[config.mk]
export PLATFORM = ihp-sg13g2
export DESIGN_NAME = serial_compare_ctrl
export DESIGN_NICKNAME = d
export VERILOG_FILES = /design/src/rtl/serial_compare_ctrl.sv
export SDC_FILE = /design/constraint.sdc
export NUM_CORES = 1
export LEC_CHECK = 0
export ABC_AREA = 1
export BUFFER_PORTS_ARGS = -buffer_cell sg13g2_buf_2
export CORE_MARGIN = 24
export CORE_UTILIZATION = 48
export DETAILED_ROUTE_END_ITERATION = 10
export PLACE_DENSITY_LB_ADDON = 0.08
export SYNTH_ARGS = -nofsm -noshare
export SYNTH_HDL_FRONTEND = slang
export SYNTH_SLANG_ARGS = --single-unit
[constraint.sdc]
create_clock -name clk -period 0.9 [get_ports clk]
set_input_delay 0.045 -clock clk [delete_from_list [all_inputs] [get_ports clk]]
set_output_delay 0.045 -clock clk [all_outputs]
set_load 0.02 [all_outputs]
[src/rtl/serial_compare_ctrl.sv]
// ---------------------------------------------------------------------------
// serial_compare_ctrl
//   Sequencer for an external 1-bit magnitude comparator. Captures a WIDTH-bit
//   operand pair on a valid/ready handshake, walks the pair MSB-first through
//   the shared comparator (one bit per clock) and returns the result plus the
//   number of bits examined on a second valid/ready handshake.
//
// Ports
//   clk, rst            clock (rising edge), asynchronous active-high reset
//   in_valid/in_ready   operand handshake; in_ready high only in IDLE
//   a, b                operands (WIDTH bits)
//   bit_a, bit_b        current MSB of the operand shift registers, to comparator
//   bit_gt/lt/eq        comparator outputs, sampled every CMP clock
//   out_valid/out_ready result handshake
//   greater/lesser/equal result flags (exactly one high when err=0)
//   err                 comparator reported not-exactly-one of gt/lt/eq
//   cycles              bits examined, 1..WIDTH (CW bits)
// ---------------------------------------------------------------------------
module serial_compare_ctrl #(
  parameter int unsigned WIDTH      = 8,
  parameter int unsigned EARLY_EXIT = 1,
  parameter int unsigned CW         = $clog2(WIDTH + 1)
) (
  input  logic             clk,
  input  logic             rst,
  input  logic             in_valid,
  output logic             in_ready,
  input  logic [WIDTH-1:0] a,
  input  logic [WIDTH-1:0] b,
  output logic             bit_a,
  output logic             bit_b,
  input  logic             bit_gt,
  input  logic             bit_lt,
  input  logic             bit_eq,
  output logic             out_valid,
  input  logic             out_ready,
  output logic             greater,
  output logic             lesser,
  output logic             equal,
  output logic             err,
  output logic [CW-1:0]    cycles
);

  localparam logic [1:0] S_IDLE = 2'd0;
  localparam logic [1:0] S_CMP  = 2'd1;
  localparam logic [1:0] S_DONE = 2'd2;

  logic [1:0]       state_q, state_d;
  logic [WIDTH-1:0] sh_a_q, sh_a_d;
  logic [WIDTH-1:0] sh_b_q, sh_b_d;
  logic [CW-1:0]    cnt_q, cnt_d;
  logic             gt_q, gt_d;
  logic             lt_q, lt_d;
  logic             eq_q, eq_d;
  logic             err_q, err_d;
  logic             diff_q, diff_d;
  logic             in_ready_q, in_ready_d;
  logic             out_valid_q, out_valid_d;

  logic [2:0]       cmp_vec_c;
  logic             onehot_c;
  logic             differ_c;
  logic [CW-1:0]    cnt_inc_c;
  logic             last_c;

  // Comparator sanity and bit-position decode
  always_comb begin
    cmp_vec_c = {bit_gt, bit_lt, bit_eq};
    onehot_c  = (cmp_vec_c == 3'b100) || (cmp_vec_c == 3'b010) ||
                (cmp_vec_c == 3'b001);
    differ_c  = bit_gt || bit_lt;
    cnt_inc_c = cnt_q + CW'(1);
    last_c    = (cnt_inc_c == CW'(WIDTH));
  end

  // Next-state and result logic
  always_comb begin
    state_d = state_q;
    sh_a_d  = sh_a_q;
    sh_b_d  = sh_b_q;
    cnt_d   = cnt_q;
    gt_d    = gt_q;
    lt_d    = lt_q;
    eq_d    = eq_q;
    err_d   = err_q;
    diff_d  = diff_q;

    case (state_q)
      S_IDLE: begin
        if (in_valid && in_ready_q) begin
          sh_a_d  = a;
          sh_b_d  = b;
          cnt_d   = '0;
          gt_d    = 1'b0;
          lt_d    = 1'b0;
          eq_d    = 1'b0;
          err_d   = 1'b0;
          diff_d  = 1'b0;
          state_d = S_CMP;
        end
      end

      S_CMP: begin
        cnt_d = cnt_inc_c;
        if (!onehot_c) begin
          err_d   = 1'b1;
          gt_d    = 1'b0;
          lt_d    = 1'b0;
          eq_d    = 1'b0;
          state_d = S_DONE;
        end else if (differ_c && (EARLY_EXIT != 0)) begin
          gt_d    = bit_gt;
          lt_d    = bit_lt;
          state_d = S_DONE;
        end else begin
          // Full scan: only the first differing bit decides the result
          if (differ_c && !diff_q) begin
            gt_d   = bit_gt;
            lt_d   = bit_lt;
            diff_d = 1'b1;
          end
          if (last_c) begin
            eq_d    = !(diff_q || differ_c);
            state_d = S_DONE;
          end else begin
            sh_a_d = sh_a_q << 1;
            sh_b_d = sh_b_q << 1;
          end
        end
      end

      S_DONE: begin
        if (out_ready) begin
          state_d = S_IDLE;
        end
      end

      default: begin
        state_d = S_IDLE;
      end
    endcase

    in_ready_d  = (state_d == S_IDLE);
    out_valid_d = (state_d == S_DONE);
  end

  // State and datapath registers
  always_ff @(posedge clk or posedge rst) begin
    if (rst) begin
      state_q     <= S_IDLE;
      sh_a_q      <= '0;
      sh_b_q      <= '0;
      cnt_q       <= '0;
      gt_q        <= 1'b0;
      lt_q        <= 1'b0;
      eq_q        <= 1'b0;
      err_q       <= 1'b0;
      diff_q      <= 1'b0;
      in_ready_q  <= 1'b1;
      out_valid_q <= 1'b0;
    end else begin
      state_q     <= state_d;
      sh_a_q      <= sh_a_d;
      sh_b_q      <= sh_b_d;
      cnt_q       <= cnt_d;
      gt_q        <= gt_d;
      lt_q        <= lt_d;
      eq_q        <= eq_d;
      err_q       <= err_d;
      diff_q      <= diff_d;
      in_ready_q  <= in_ready_d;
      out_valid_q <= out_valid_d;
    end
  end

  assign in_ready  = in_ready_q;
  assign out_valid = out_valid_q;
  assign bit_a     = sh_a_q[WIDTH-1];
  assign bit_b     = sh_b_q[WIDTH-1];
  assign greater   = gt_q;
  assign lesser    = lt_q;
  assign equal     = eq_q;
  assign err       = err_q;
  assign cycles    = cnt_q;

endmodule
==> results.json, run 1 <==
{
  "slew_viol_final": 0,
  "grtUsageTotal_pct": 5.06,
  "cts-root-buf": "buf_4",
  "drt_wl_total_um": 5230,
  "ant_nets": 0,
  "power_density_nw_per_um2": 1450,
  "cp-start-kind": "register",
  "area_growth_pct": 29.7,
  "hold_class": "in -> reg",
  "final_util_pct": 67.2,
  "io_pins": 35,
  "fp-row-count": 18,
  "crit_path_frequent_cell": "nand2b_1",
  "vdd_drop_max_mv": 9.05,
  "placed_cell_area_um2": 3100,
  "slowest_stage": "dfrbpq_2",
  "tightest_slew_ps": 268,
  "dr_total_vias": 1298,
  "fin_crit_sh_pct": 106,
  "path_cells": "inv_2 -> nor2_2 -> buf_2 -> buf_8 -> nand2b_1 -> o21ai_1 -> nand2b_1 -> nand2_1",
  "power.leakage_nw": 122,
  "slew-limit-headroom_pct": 89.3,
  "syn_nets": 196,
  "coreArea_um2": 5000,
  "setup_viol": 13,
  "hpwl_um": 4100,
  "clock_path_buffers": 2,
  "grt_overflow_total": 0,
  "drive_gt1_share_pct": 31.1,
  "vias_per_cell": 5.32,
  "drt_iter0_markers": 69,
  "avgSynthCellArea_um2": 15.0,
  "grt_pass1_wl_um": 8140,
  "syn-cell-area_um2": 2590,
  "ys_seq_area_share_pct": 52.9,
  "stdcell_area_um2": 3360,
  "synth_cell_type_count": 19,
  "start_util_pct": 51.9,
  "outcome": "complete, but fails checks",
  "grt_max_degree": 9,
  "n_antenna_cell": 0,
  "antenna_found_initial": 0,
  "io_buffer_count": 34,
  "post_drt_wl_per_cell_um": 21.4,
  "nNetsFinal": 266,
  "crit_required_ps": 990,
  "cts_buffers": 5,
  "syn_inst": 173,
  "hold_viol": 0,
  "cts_max_level": 2,
  "ys_ff_latch": 28,
  "violations": "negative setup slack",
  "total_power_mw": 4.87,
  "setup.worst_path.class": "reg -> reg",
  "cap_violations": 0,
  "first_global_vias": 1356,
  "path_max_fanout": 8,
  "drc": 0,
  "drv_fanout": 0,
  "design.die.area_um2": 14800,
  "final.setup_skew_ps": 4.41,
  "die_h_um": 121,
  "yosys_warnings": 1,
  "die_w_um": 121,
  "first_pass_iters": 4,
  "rsz0062_at_grt": "yes",
  "clk_pin_slew_ps": 50,
  "fmax_ghz": 1.05,
  "critPathMaxStageDelay_ps": 200,
  "fin_crit_ps": 951,
  "clock_sink_count": 28,
  "worstPathArrival_ps": 1040,
  "layout_setup_ws_ps": -51.1,
  "cts_tree": "done",
  "tap_cells": 0,
  "critical_path.endpoint_type": "register",
  "clock_latency_ps": 200,
  "gp_congestion": 0.482
}
## timing repair
item,in CTS,in global routing
setup buffers,5,5
hold buffers,0,0
endpoints found under the setup margin,19,25
pin swaps,4,2
resized for setup,7,13
## state kept, by name (all words and copies together), names as in the netlist
register,flops
cycles,4
state_q,1
lesser,1
equal,1
in_ready,1
err,1
diff_q,1
out_valid,1
sh_a_q,8
sh_b_q,8
greater,1
## synth_stat cells
cell type | number | area share [%]
dfrbpq_1 | 28 | 53
nand2_1 | 28 | 7.8
nand2b_1 | 26 | 9.1
nand3_1 | 22 | 7.7
o21ai_1 | 19 | 6.7
inv_1 | 15 | 3.2
nor2_1 | 7 | 2.0
nor3_1 | 7 | 2.5
buf_1 | 5 | 1.4
nand2_2 | 4 | 1.7
a21oi_1 | 3 | 1.1
nor2_2 | 2 | 0.84
a22oi_1 | 1 | 0.42
and2_1 | 1 | 0.35
and3_2 | 1 | 0.49
buf_8 | 1 | 0.91
inv_2 | 1 | 0.28
inv_4 | 1 | 0.42
nor2b_1 | 1 | 0.35
## through the flow
step | worst slack, ps | std cells | hold WS, ps | setup TNS [ps]
finish | -51.1 | 244 | 30.1 | -340
global route | -119 | 244 | 27.9 | -1650
CTS | -23.4 | 240 | 21.6 | -229
detailed placement | -40.3 | 228 | 232 | -185
global placement | -13.8 | 228 | 218 | -24.5
floorplan | -44.8 | 173 | 148 | -412
## layer usage
| layer | GRT usage, % | vias up | routed length [µm] |
|---|---|---|---|
| Metal4 | 0.130 | 2 | 147 |
| Metal1 | - | 723 | - |
| Metal3 | 7.79 | 28 | 2160 |
| Metal2 | 13.0 | 545 | 2920 |
| Metal5 | 0 | - | 6 |
## cells in the final DEF (no fill, tap or decap), types with 2 or more instances in the layout
master    instances
buf_2            40
inv_2             2
buf_4             8
dfrbpq_1         23
nand2b_1         26
buf_8             6
nand2_2           6
inv_1            14
o21ai_1          19
buf_1            23
nand2_1          26
nor2_2            4
nand3_1          22
nor2_1            5
nor3_2            2
a21oi_1           3
nor3_1            5
dfrbpq_2          5
## critical path, delay by kind of cell, from the launching register on
kind | cells | cell delay, ps
buffers and inverters | 3 | 300
and+or+nand+nor | 4 | 290
DFF | 1 | 200
AOI/OAI and AO/OA | 1 | 40
## cells by family after synthesis
logic type / Yosys count / share of synthesized area (%)
AO/OA/AOI/OAI: 23 / 8.12
buffers and inverters: 23 / 6.16
flip-flops: 28 / 52.9
AND/OR/NAND/NOR: 99 / 32.8
## power breakdown
group          switching [mW]  total (mW)  internal (mW)
registers               0.148        2.54           2.39
clock network           0.256       0.499          0.243
logic                   0.900        1.83          0.930
total                    1.30        4.87           3.56
## path summary, 6_finish.rpt
path | cells after the start | startpoint | to | slack, ps
max in group asynchronous | 3 | rst | sh_b_q[6] | 480
hold / removal | 3 | b[0] | sh_b_q[0] | 30
hold reg to reg | 2 | equal | equal | 290
min in group asynchronous | 2 | rst | sh_a_q[2] | 160
setup reg to reg | 8 | state_q[0] | sh_b_q[6] | -50
setup / recovery | 8 | state_q[0] | sh_b_q[6] | -50
## area by class of cell
cell class	instances	area [µm²]
multi-input cells	122	1090
clock buffers	8	94.3
flip-flops and latches	28	1380
inverters	17	102
fillers	264	1640
repair buffers	69	693
No activity file was read; power rests on OpenSTA's default activity.
==> run 2: changes to the inputs <==
--- a/config.mk
+++ b/config.mk
@@ -14,3 +14,4 @@
 export SYNTH_ARGS = -nofsm -noshare
 export SYNTH_HDL_FRONTEND = slang
 export SYNTH_SLANG_ARGS = --single-unit
+export TNS_END_PERCENT = 20
==> run 2 against run 1 <==
  * The run still ends with negative setup slack unresolved
  * Largest power group unchanged
  * Count of clock-buffer cells in the layout unchanged
  * Clock skew about the same
  * Largest cell class unchanged
  * Power is 2.0% lower
  * Flip-flop and latch count did not move
  * Critical path type unchanged
==> results.json, run 2 (synthesis results as in run 1) <==
{
  "outcome": "complete, but fails checks",
  "violations": "negative setup slack",
  "holdPathStages": 3,
  "path_max_fanout": 7,
  "fin_crit_ps": 938,
  "setup.worst_path.class": "reg -> reg",
  "gp_congestion": 0.482,
  "fmax_ghz": 1.07,
  "cts_buffers": 5,
  "tightest_slew_ps": 267,
  "clock_path_buffers": 2,
  "hold_viol": 0,
  "design.die.area_um2": 14800,
  "n_antenna_cell": 0,
  "finalNonFillerCells": 240,
  "drt_wl_total_um": 5150,
  "fp-row-count": 18,
  "cp-start-kind": "register",
  "timing.rr.end": "sh_a_q[6]",
  "p_int_mw": 3.49,
  "hpwl_um": 4100,
  "clock_latency_ps": 200,
  "io_buffer_count": 34,
  "vias_per_cell": 5.28,
  "drive_gt1_share_pct": 30.8,
  "cts-hold-fix-buffers": 0,
  "critical_path.endpoint_type": "register",
  "total_power_mw": 4.77,
  "first_global_vias": 1368,
  "drc": 0,
  "nNetsFinal": 262,
  "drv_fanout": 0,
  "fin_crit_sh_pct": 104,
  "grt_max_degree": 9,
  "cts-root-buf": "buf_4",
  "r2r-start": "state_q[0]",
  "cts_tree": "done",
  "ant_nets": 0,
  "antenna_found_initial": 0,
  "setup_viol": 11,
  "pwr-share-clk_pct": 10.5,
  "coreArea_um2": 5000,
  "die_h_um": 121,
  "layout_setup_ws_ps": -37.6,
  "io_pins": 35,
  "power_density_nw_per_um2": 1450,
  "min_to": "sh_b_q[0]",
  "final_util_pct": 66.0,
  "cts_max_level": 2,
  "p_sw_mw": 1.28,
  "worstRegToRegCells": 8,
  "sw_frac_of_total_pct": 26.8,
  "vdd_drop_max_mv": 12.1,
  "grt_overflow_total": 0,
  "placed_cell_area_um2": 3100,
  "post_drt_wl_per_cell_um": 21.5,
  "stdcell_area_um2": 3300,
  "grtUsageTotal_pct": 5.09,
  "first_pass_iters": 4,
  "regToRegSetupSlack_ps": -40,
  "rsz0062_at_grt": "yes",
  "sequentialPowerShare_pct": 53.2,
  "slew-limit-headroom_pct": 89.3,
  "min-delay-start": "b[0]",
  "slew_viol_final": 0,
  "holdWs_ps": 30.0,
  "clock_sink_count": 28,
  "crit_required_ps": 990,
  "area_growth_pct": 27.2,
  "dr_total_vias": 1266,
  "power.leakage_nw": 124,
  "worstPathArrival_ps": 1030,
  "final.setup_skew_ps": 4.27,
  "drt_iter0_markers": 82,
  "cap_violations": 0,
  "start_util_pct": 51.9,
  "final_common_cell": "buf_2",
  "pre_cts_ws_ps": -40.3,
  "tap_cells": 0,
  "die_w_um": 121,
  "combPwrFrac_pct": 36.3,
  "clk_pin_slew_ps": 50,
  "numPlacedInstances": 228,
  "hold_class": "in -> reg",
  "grt_pass1_wl_um": 8190,
  "final_cell_mix": "buf_2, nand2b_1, nand2_1",
  "fin_tns_setup_ps": -220
}
run 2: worst max path at each step:
stage,startpoint,to,slack [ps],cells past startpoint
after floorplan,state_q[0],sh_a_q[3],-40,9
after global placement,state_q[0],sh_a_q[6],-10,8
after detailed placement,cycles[2],sh_b_q[0],-40,7
after CTS,cycles[1],sh_a_q[2],-20,8
after global routing,state_q[0],sh_a_q[6],-120,8
final,state_q[0],sh_a_q[6],-40,8
run 2: timing repair:
| action | 4_1_cts | 5_1_grt |
|---|---|---|
| gates resized for setup | 5 | 11 |
| pin swaps | 3 | 2 |
| setup buffers | 5 | 1 |
| hold endpoints to repair | 0 | 0 |
| endpoints found under the setup margin | 19 | 26 |
run 2: power by group through the flow:
stage,combinational (mW),sequential (mW),clock [mW]
after floorplan,0.973,2.62,0
after global placement,1.58,2.55,0
after detailed placement,1.62,2.56,0
after CTS,1.69,2.54,0.512
after global routing,1.92,2.58,0.554
final,1.73,2.54,0.499
run 2: final cells by class:
type	instances	area [µm²]
Fill cell	271	1700
Inverter	17	103
Multi-Input combinational cell	122	1090
Clock buffer	8	94.3
Timing Repair Buffer	65	631
Sequential cell	28	1380
run 2: worst max-delay path, cell delays in order, from the launching register on:
cell,delay [ps]
dfrbpq_2,200
inv_2,30
nor2_2,100
buf_4,140
buf_1,110
nand2b_1,70
o21ai_1,40
nand2b_1,80
nand2_1,40
run 2: layer usage:
metal	routed length (µm)	GRT usage (%)
Metal4	149	0.130
Metal3	2140	7.82
Metal5	0	0
Metal2	2860	13.1
==> run 3: changes to the inputs <==
--- a/config.mk
+++ b/config.mk
@@ -8,7 +8,7 @@
 export ABC_AREA = 1
 export BUFFER_PORTS_ARGS = -buffer_cell sg13g2_buf_2
 export CORE_MARGIN = 24
-export CORE_UTILIZATION = 48
+export CORE_UTILIZATION = 55
 export DETAILED_ROUTE_END_ITERATION = 10
 export PLACE_DENSITY_LB_ADDON = 0.08
 export SYNTH_ARGS = -nofsm -noshare
==> constraint.sdc (replaced) <==
create_clock -name clk -period 1.1 [get_ports clk]
set_input_delay 0.055 -clock clk [delete_from_list [all_inputs] [get_ports clk]]
set_output_delay 0.055 -clock clk [all_outputs]
set_load 0.02 [all_outputs]
==> run 3 against run 2 <==
  * The run now ends clean
  * Via count unchanged
  * Largest cell class unchanged
  * Combinational power decreased by 29%
  * First-iteration DRC count rose by 30%
==> results.json, run 3 (synthesis results as in run 1) <==
{
  "drc": 0,
  "clock_sink_count": 28,
  "wirelength_metal2_um": 2800,
  "grt_max_degree": 9,
  "cts-root-buf": "buf_2",
  "fin_crit_ps": 1020,
  "timing.rr.end": "sh_b_q[4]",
  "regToRegSetupSlack_ps": 80,
  "holdPathStages": 3,
  "post_drt_wl_per_cell_um": 22.1,
  "tap_cells": 0,
  "drv_fanout": 0,
  "critical_path.endpoint_type": "register",
  "slew-limit-headroom_pct": 90.4,
  "grt_pass1_wl_um": 8140,
  "io_buffer_count": 34,
  "drive_gt1_share_pct": 24.4,
  "vdd_drop_max_mv": 32.2,
  "clk_pin_slew_ps": 80,
  "metal4_length_um": 176,
  "drt_wl_total_um": 4970,
  "outcome": "finished clean",
  "ant_nets": 0,
  "r2r-start": "state_q[0]",
  "cts_tree": "done",
  "wl_metal3_um": 1990,
  "total_power_mw": 3.58,
  "nNetsFinal": 250,
  "first_pass_iters": 4,
  "fp-row-count": 17,
  "pre_cts_ws_ps": 9.21,
  "setup_viol": 0,
  "power.leakage_nw": 101,
  "power_density_nw_per_um2": 1170,
  "first_global_vias": 1347,
  "n_antenna_cell": 0,
  "die_h_um": 117,
  "cts_setup_buffers": 0,
  "fmax_ghz": 0.985,
  "cts_max_level": 2,
  "tightest_slew_ps": 241,
  "hold_class": "in -> reg",
  "drt_iter0_markers": 107,
  "min-delay-start": "a[0]",
  "worstRegToRegCells": 8,
  "clock_path_buffers": 2,
  "cap_violations": 0,
  "min_to": "sh_a_q[0]",
  "coreArea_um2": 4380,
  "final_cell_mix": "buf_2, nand2_1, dfrbpq_1",
  "io_pins": 35,
  "start_util_pct": 59.2,
  "final.setup_skew_ps": 5.96,
  "top_layer": "Metal4",
  "setup.worst_path.class": "reg -> reg",
  "antenna_found_initial": 0,
  "cts_buffers": 5,
  "vias_per_cell": 5.63,
  "path_max_fanout": 8,
  "cp-start-kind": "register",
  "design.die.area_um2": 13600,
  "dr_total_vias": 1266,
  "slew_viol_final": 0,
  "hold_viol": 0,
  "layout_setup_ws_ps": 84.3,
  "crit_required_ps": 1210,
  "grt_overflow_total": 0,
  "hpwl_um": 4020,
  "fin_crit_sh_pct": 92.3,
  "worstPathArrival_ps": 1130,
  "die_w_um": 117,
  "n_fill_cell": 214,
  "grtUsageTotal_pct": 5.33,
  "gp_congestion": 0.486,
  "final_common_cell": "buf_2",
  "clock_latency_ps": 220,
  "area_growth_pct": 17.9
}
run 3: cell types whose count changed in the layout (fill, tap and decap cells not counted), sizes merged:
cell	before	now
dlygate4sd3	0	1
buf	73	57
run 3: worst max-delay path by stage:
stage | slack (ps) | to | start
floorplan | 80 | in_ready | cycles[0]
global placement | 60 | sh_a_q[0] | cycles[1]
detailed placement | 9 | sh_b_q[4] | state_q[0]
CTS | 30 | sh_a_q[4] | cycles[1]
global route | -3 | sh_a_q[0] | cycles[2]
finish | 80 | sh_b_q[4] | state_q[0]
run 3: worst max-delay path, stage by stage (launching register included):
cell and delay (ps):
dfrbpq_1 210, inv_2 40, nor2_2 110, buf_2 150, buf_2 140, nand2b_1 80
o21ai_1 50, nand2b_1 100, nand2_1 50
run 3: layout make-up:
cell class	count	area, µm²	share of cell area [%]
Multi-Input combinational cell	122	1070	34.9
Clock buffer	5	45.4	1.48
Inverter	17	99.8	3.27
Sequential cell	28	1370	44.9
Timing Repair Buffer	53	472	15.4
run 3: what timing repair did:
| item | CTS | global route |
|---|---|---|
| setup endpoints to repair | 1 | 17 |
| pin swaps | 0 | 0 |
| resized for setup | 1 | 6 |
| endpoints found under the hold margin | 1 | 0 |
| hold buffers | 1 | 0 |
run 3: routing by layer:
| layer | global-route usage [%] | vias to the layer above |
|---|---|---|
| Metal1 | - | 687 |
| Metal2 | 14.8 | 547 |
| Metal3 | 7.41 | 32 |
| Metal4 | 0 | 0 |
| Metal5 | 0 | - |
run 3: through the flow:
stage	hold slack [ps]	utilization, %	TNS [ps]	instances	area, µm²
after floorplan	158	-	0	173	2590
after global placement	232	67.9	0	219	2970
after detailed placement	231	67.9	0	219	2970
after CTS	15.6	69.3	0	225	3040
after global routing	19.4	69.8	-2.92	225	3060
final	17.4	69.8	0	225	3060
run 3: power breakdown:
part	total [mW]	switching (mW)	internal (mW)
Clock	0.296	0.204	0.0918
Combinational	1.22	0.667	0.554
Sequential	2.06	0.127	1.93
Total	3.58	0.997	2.58
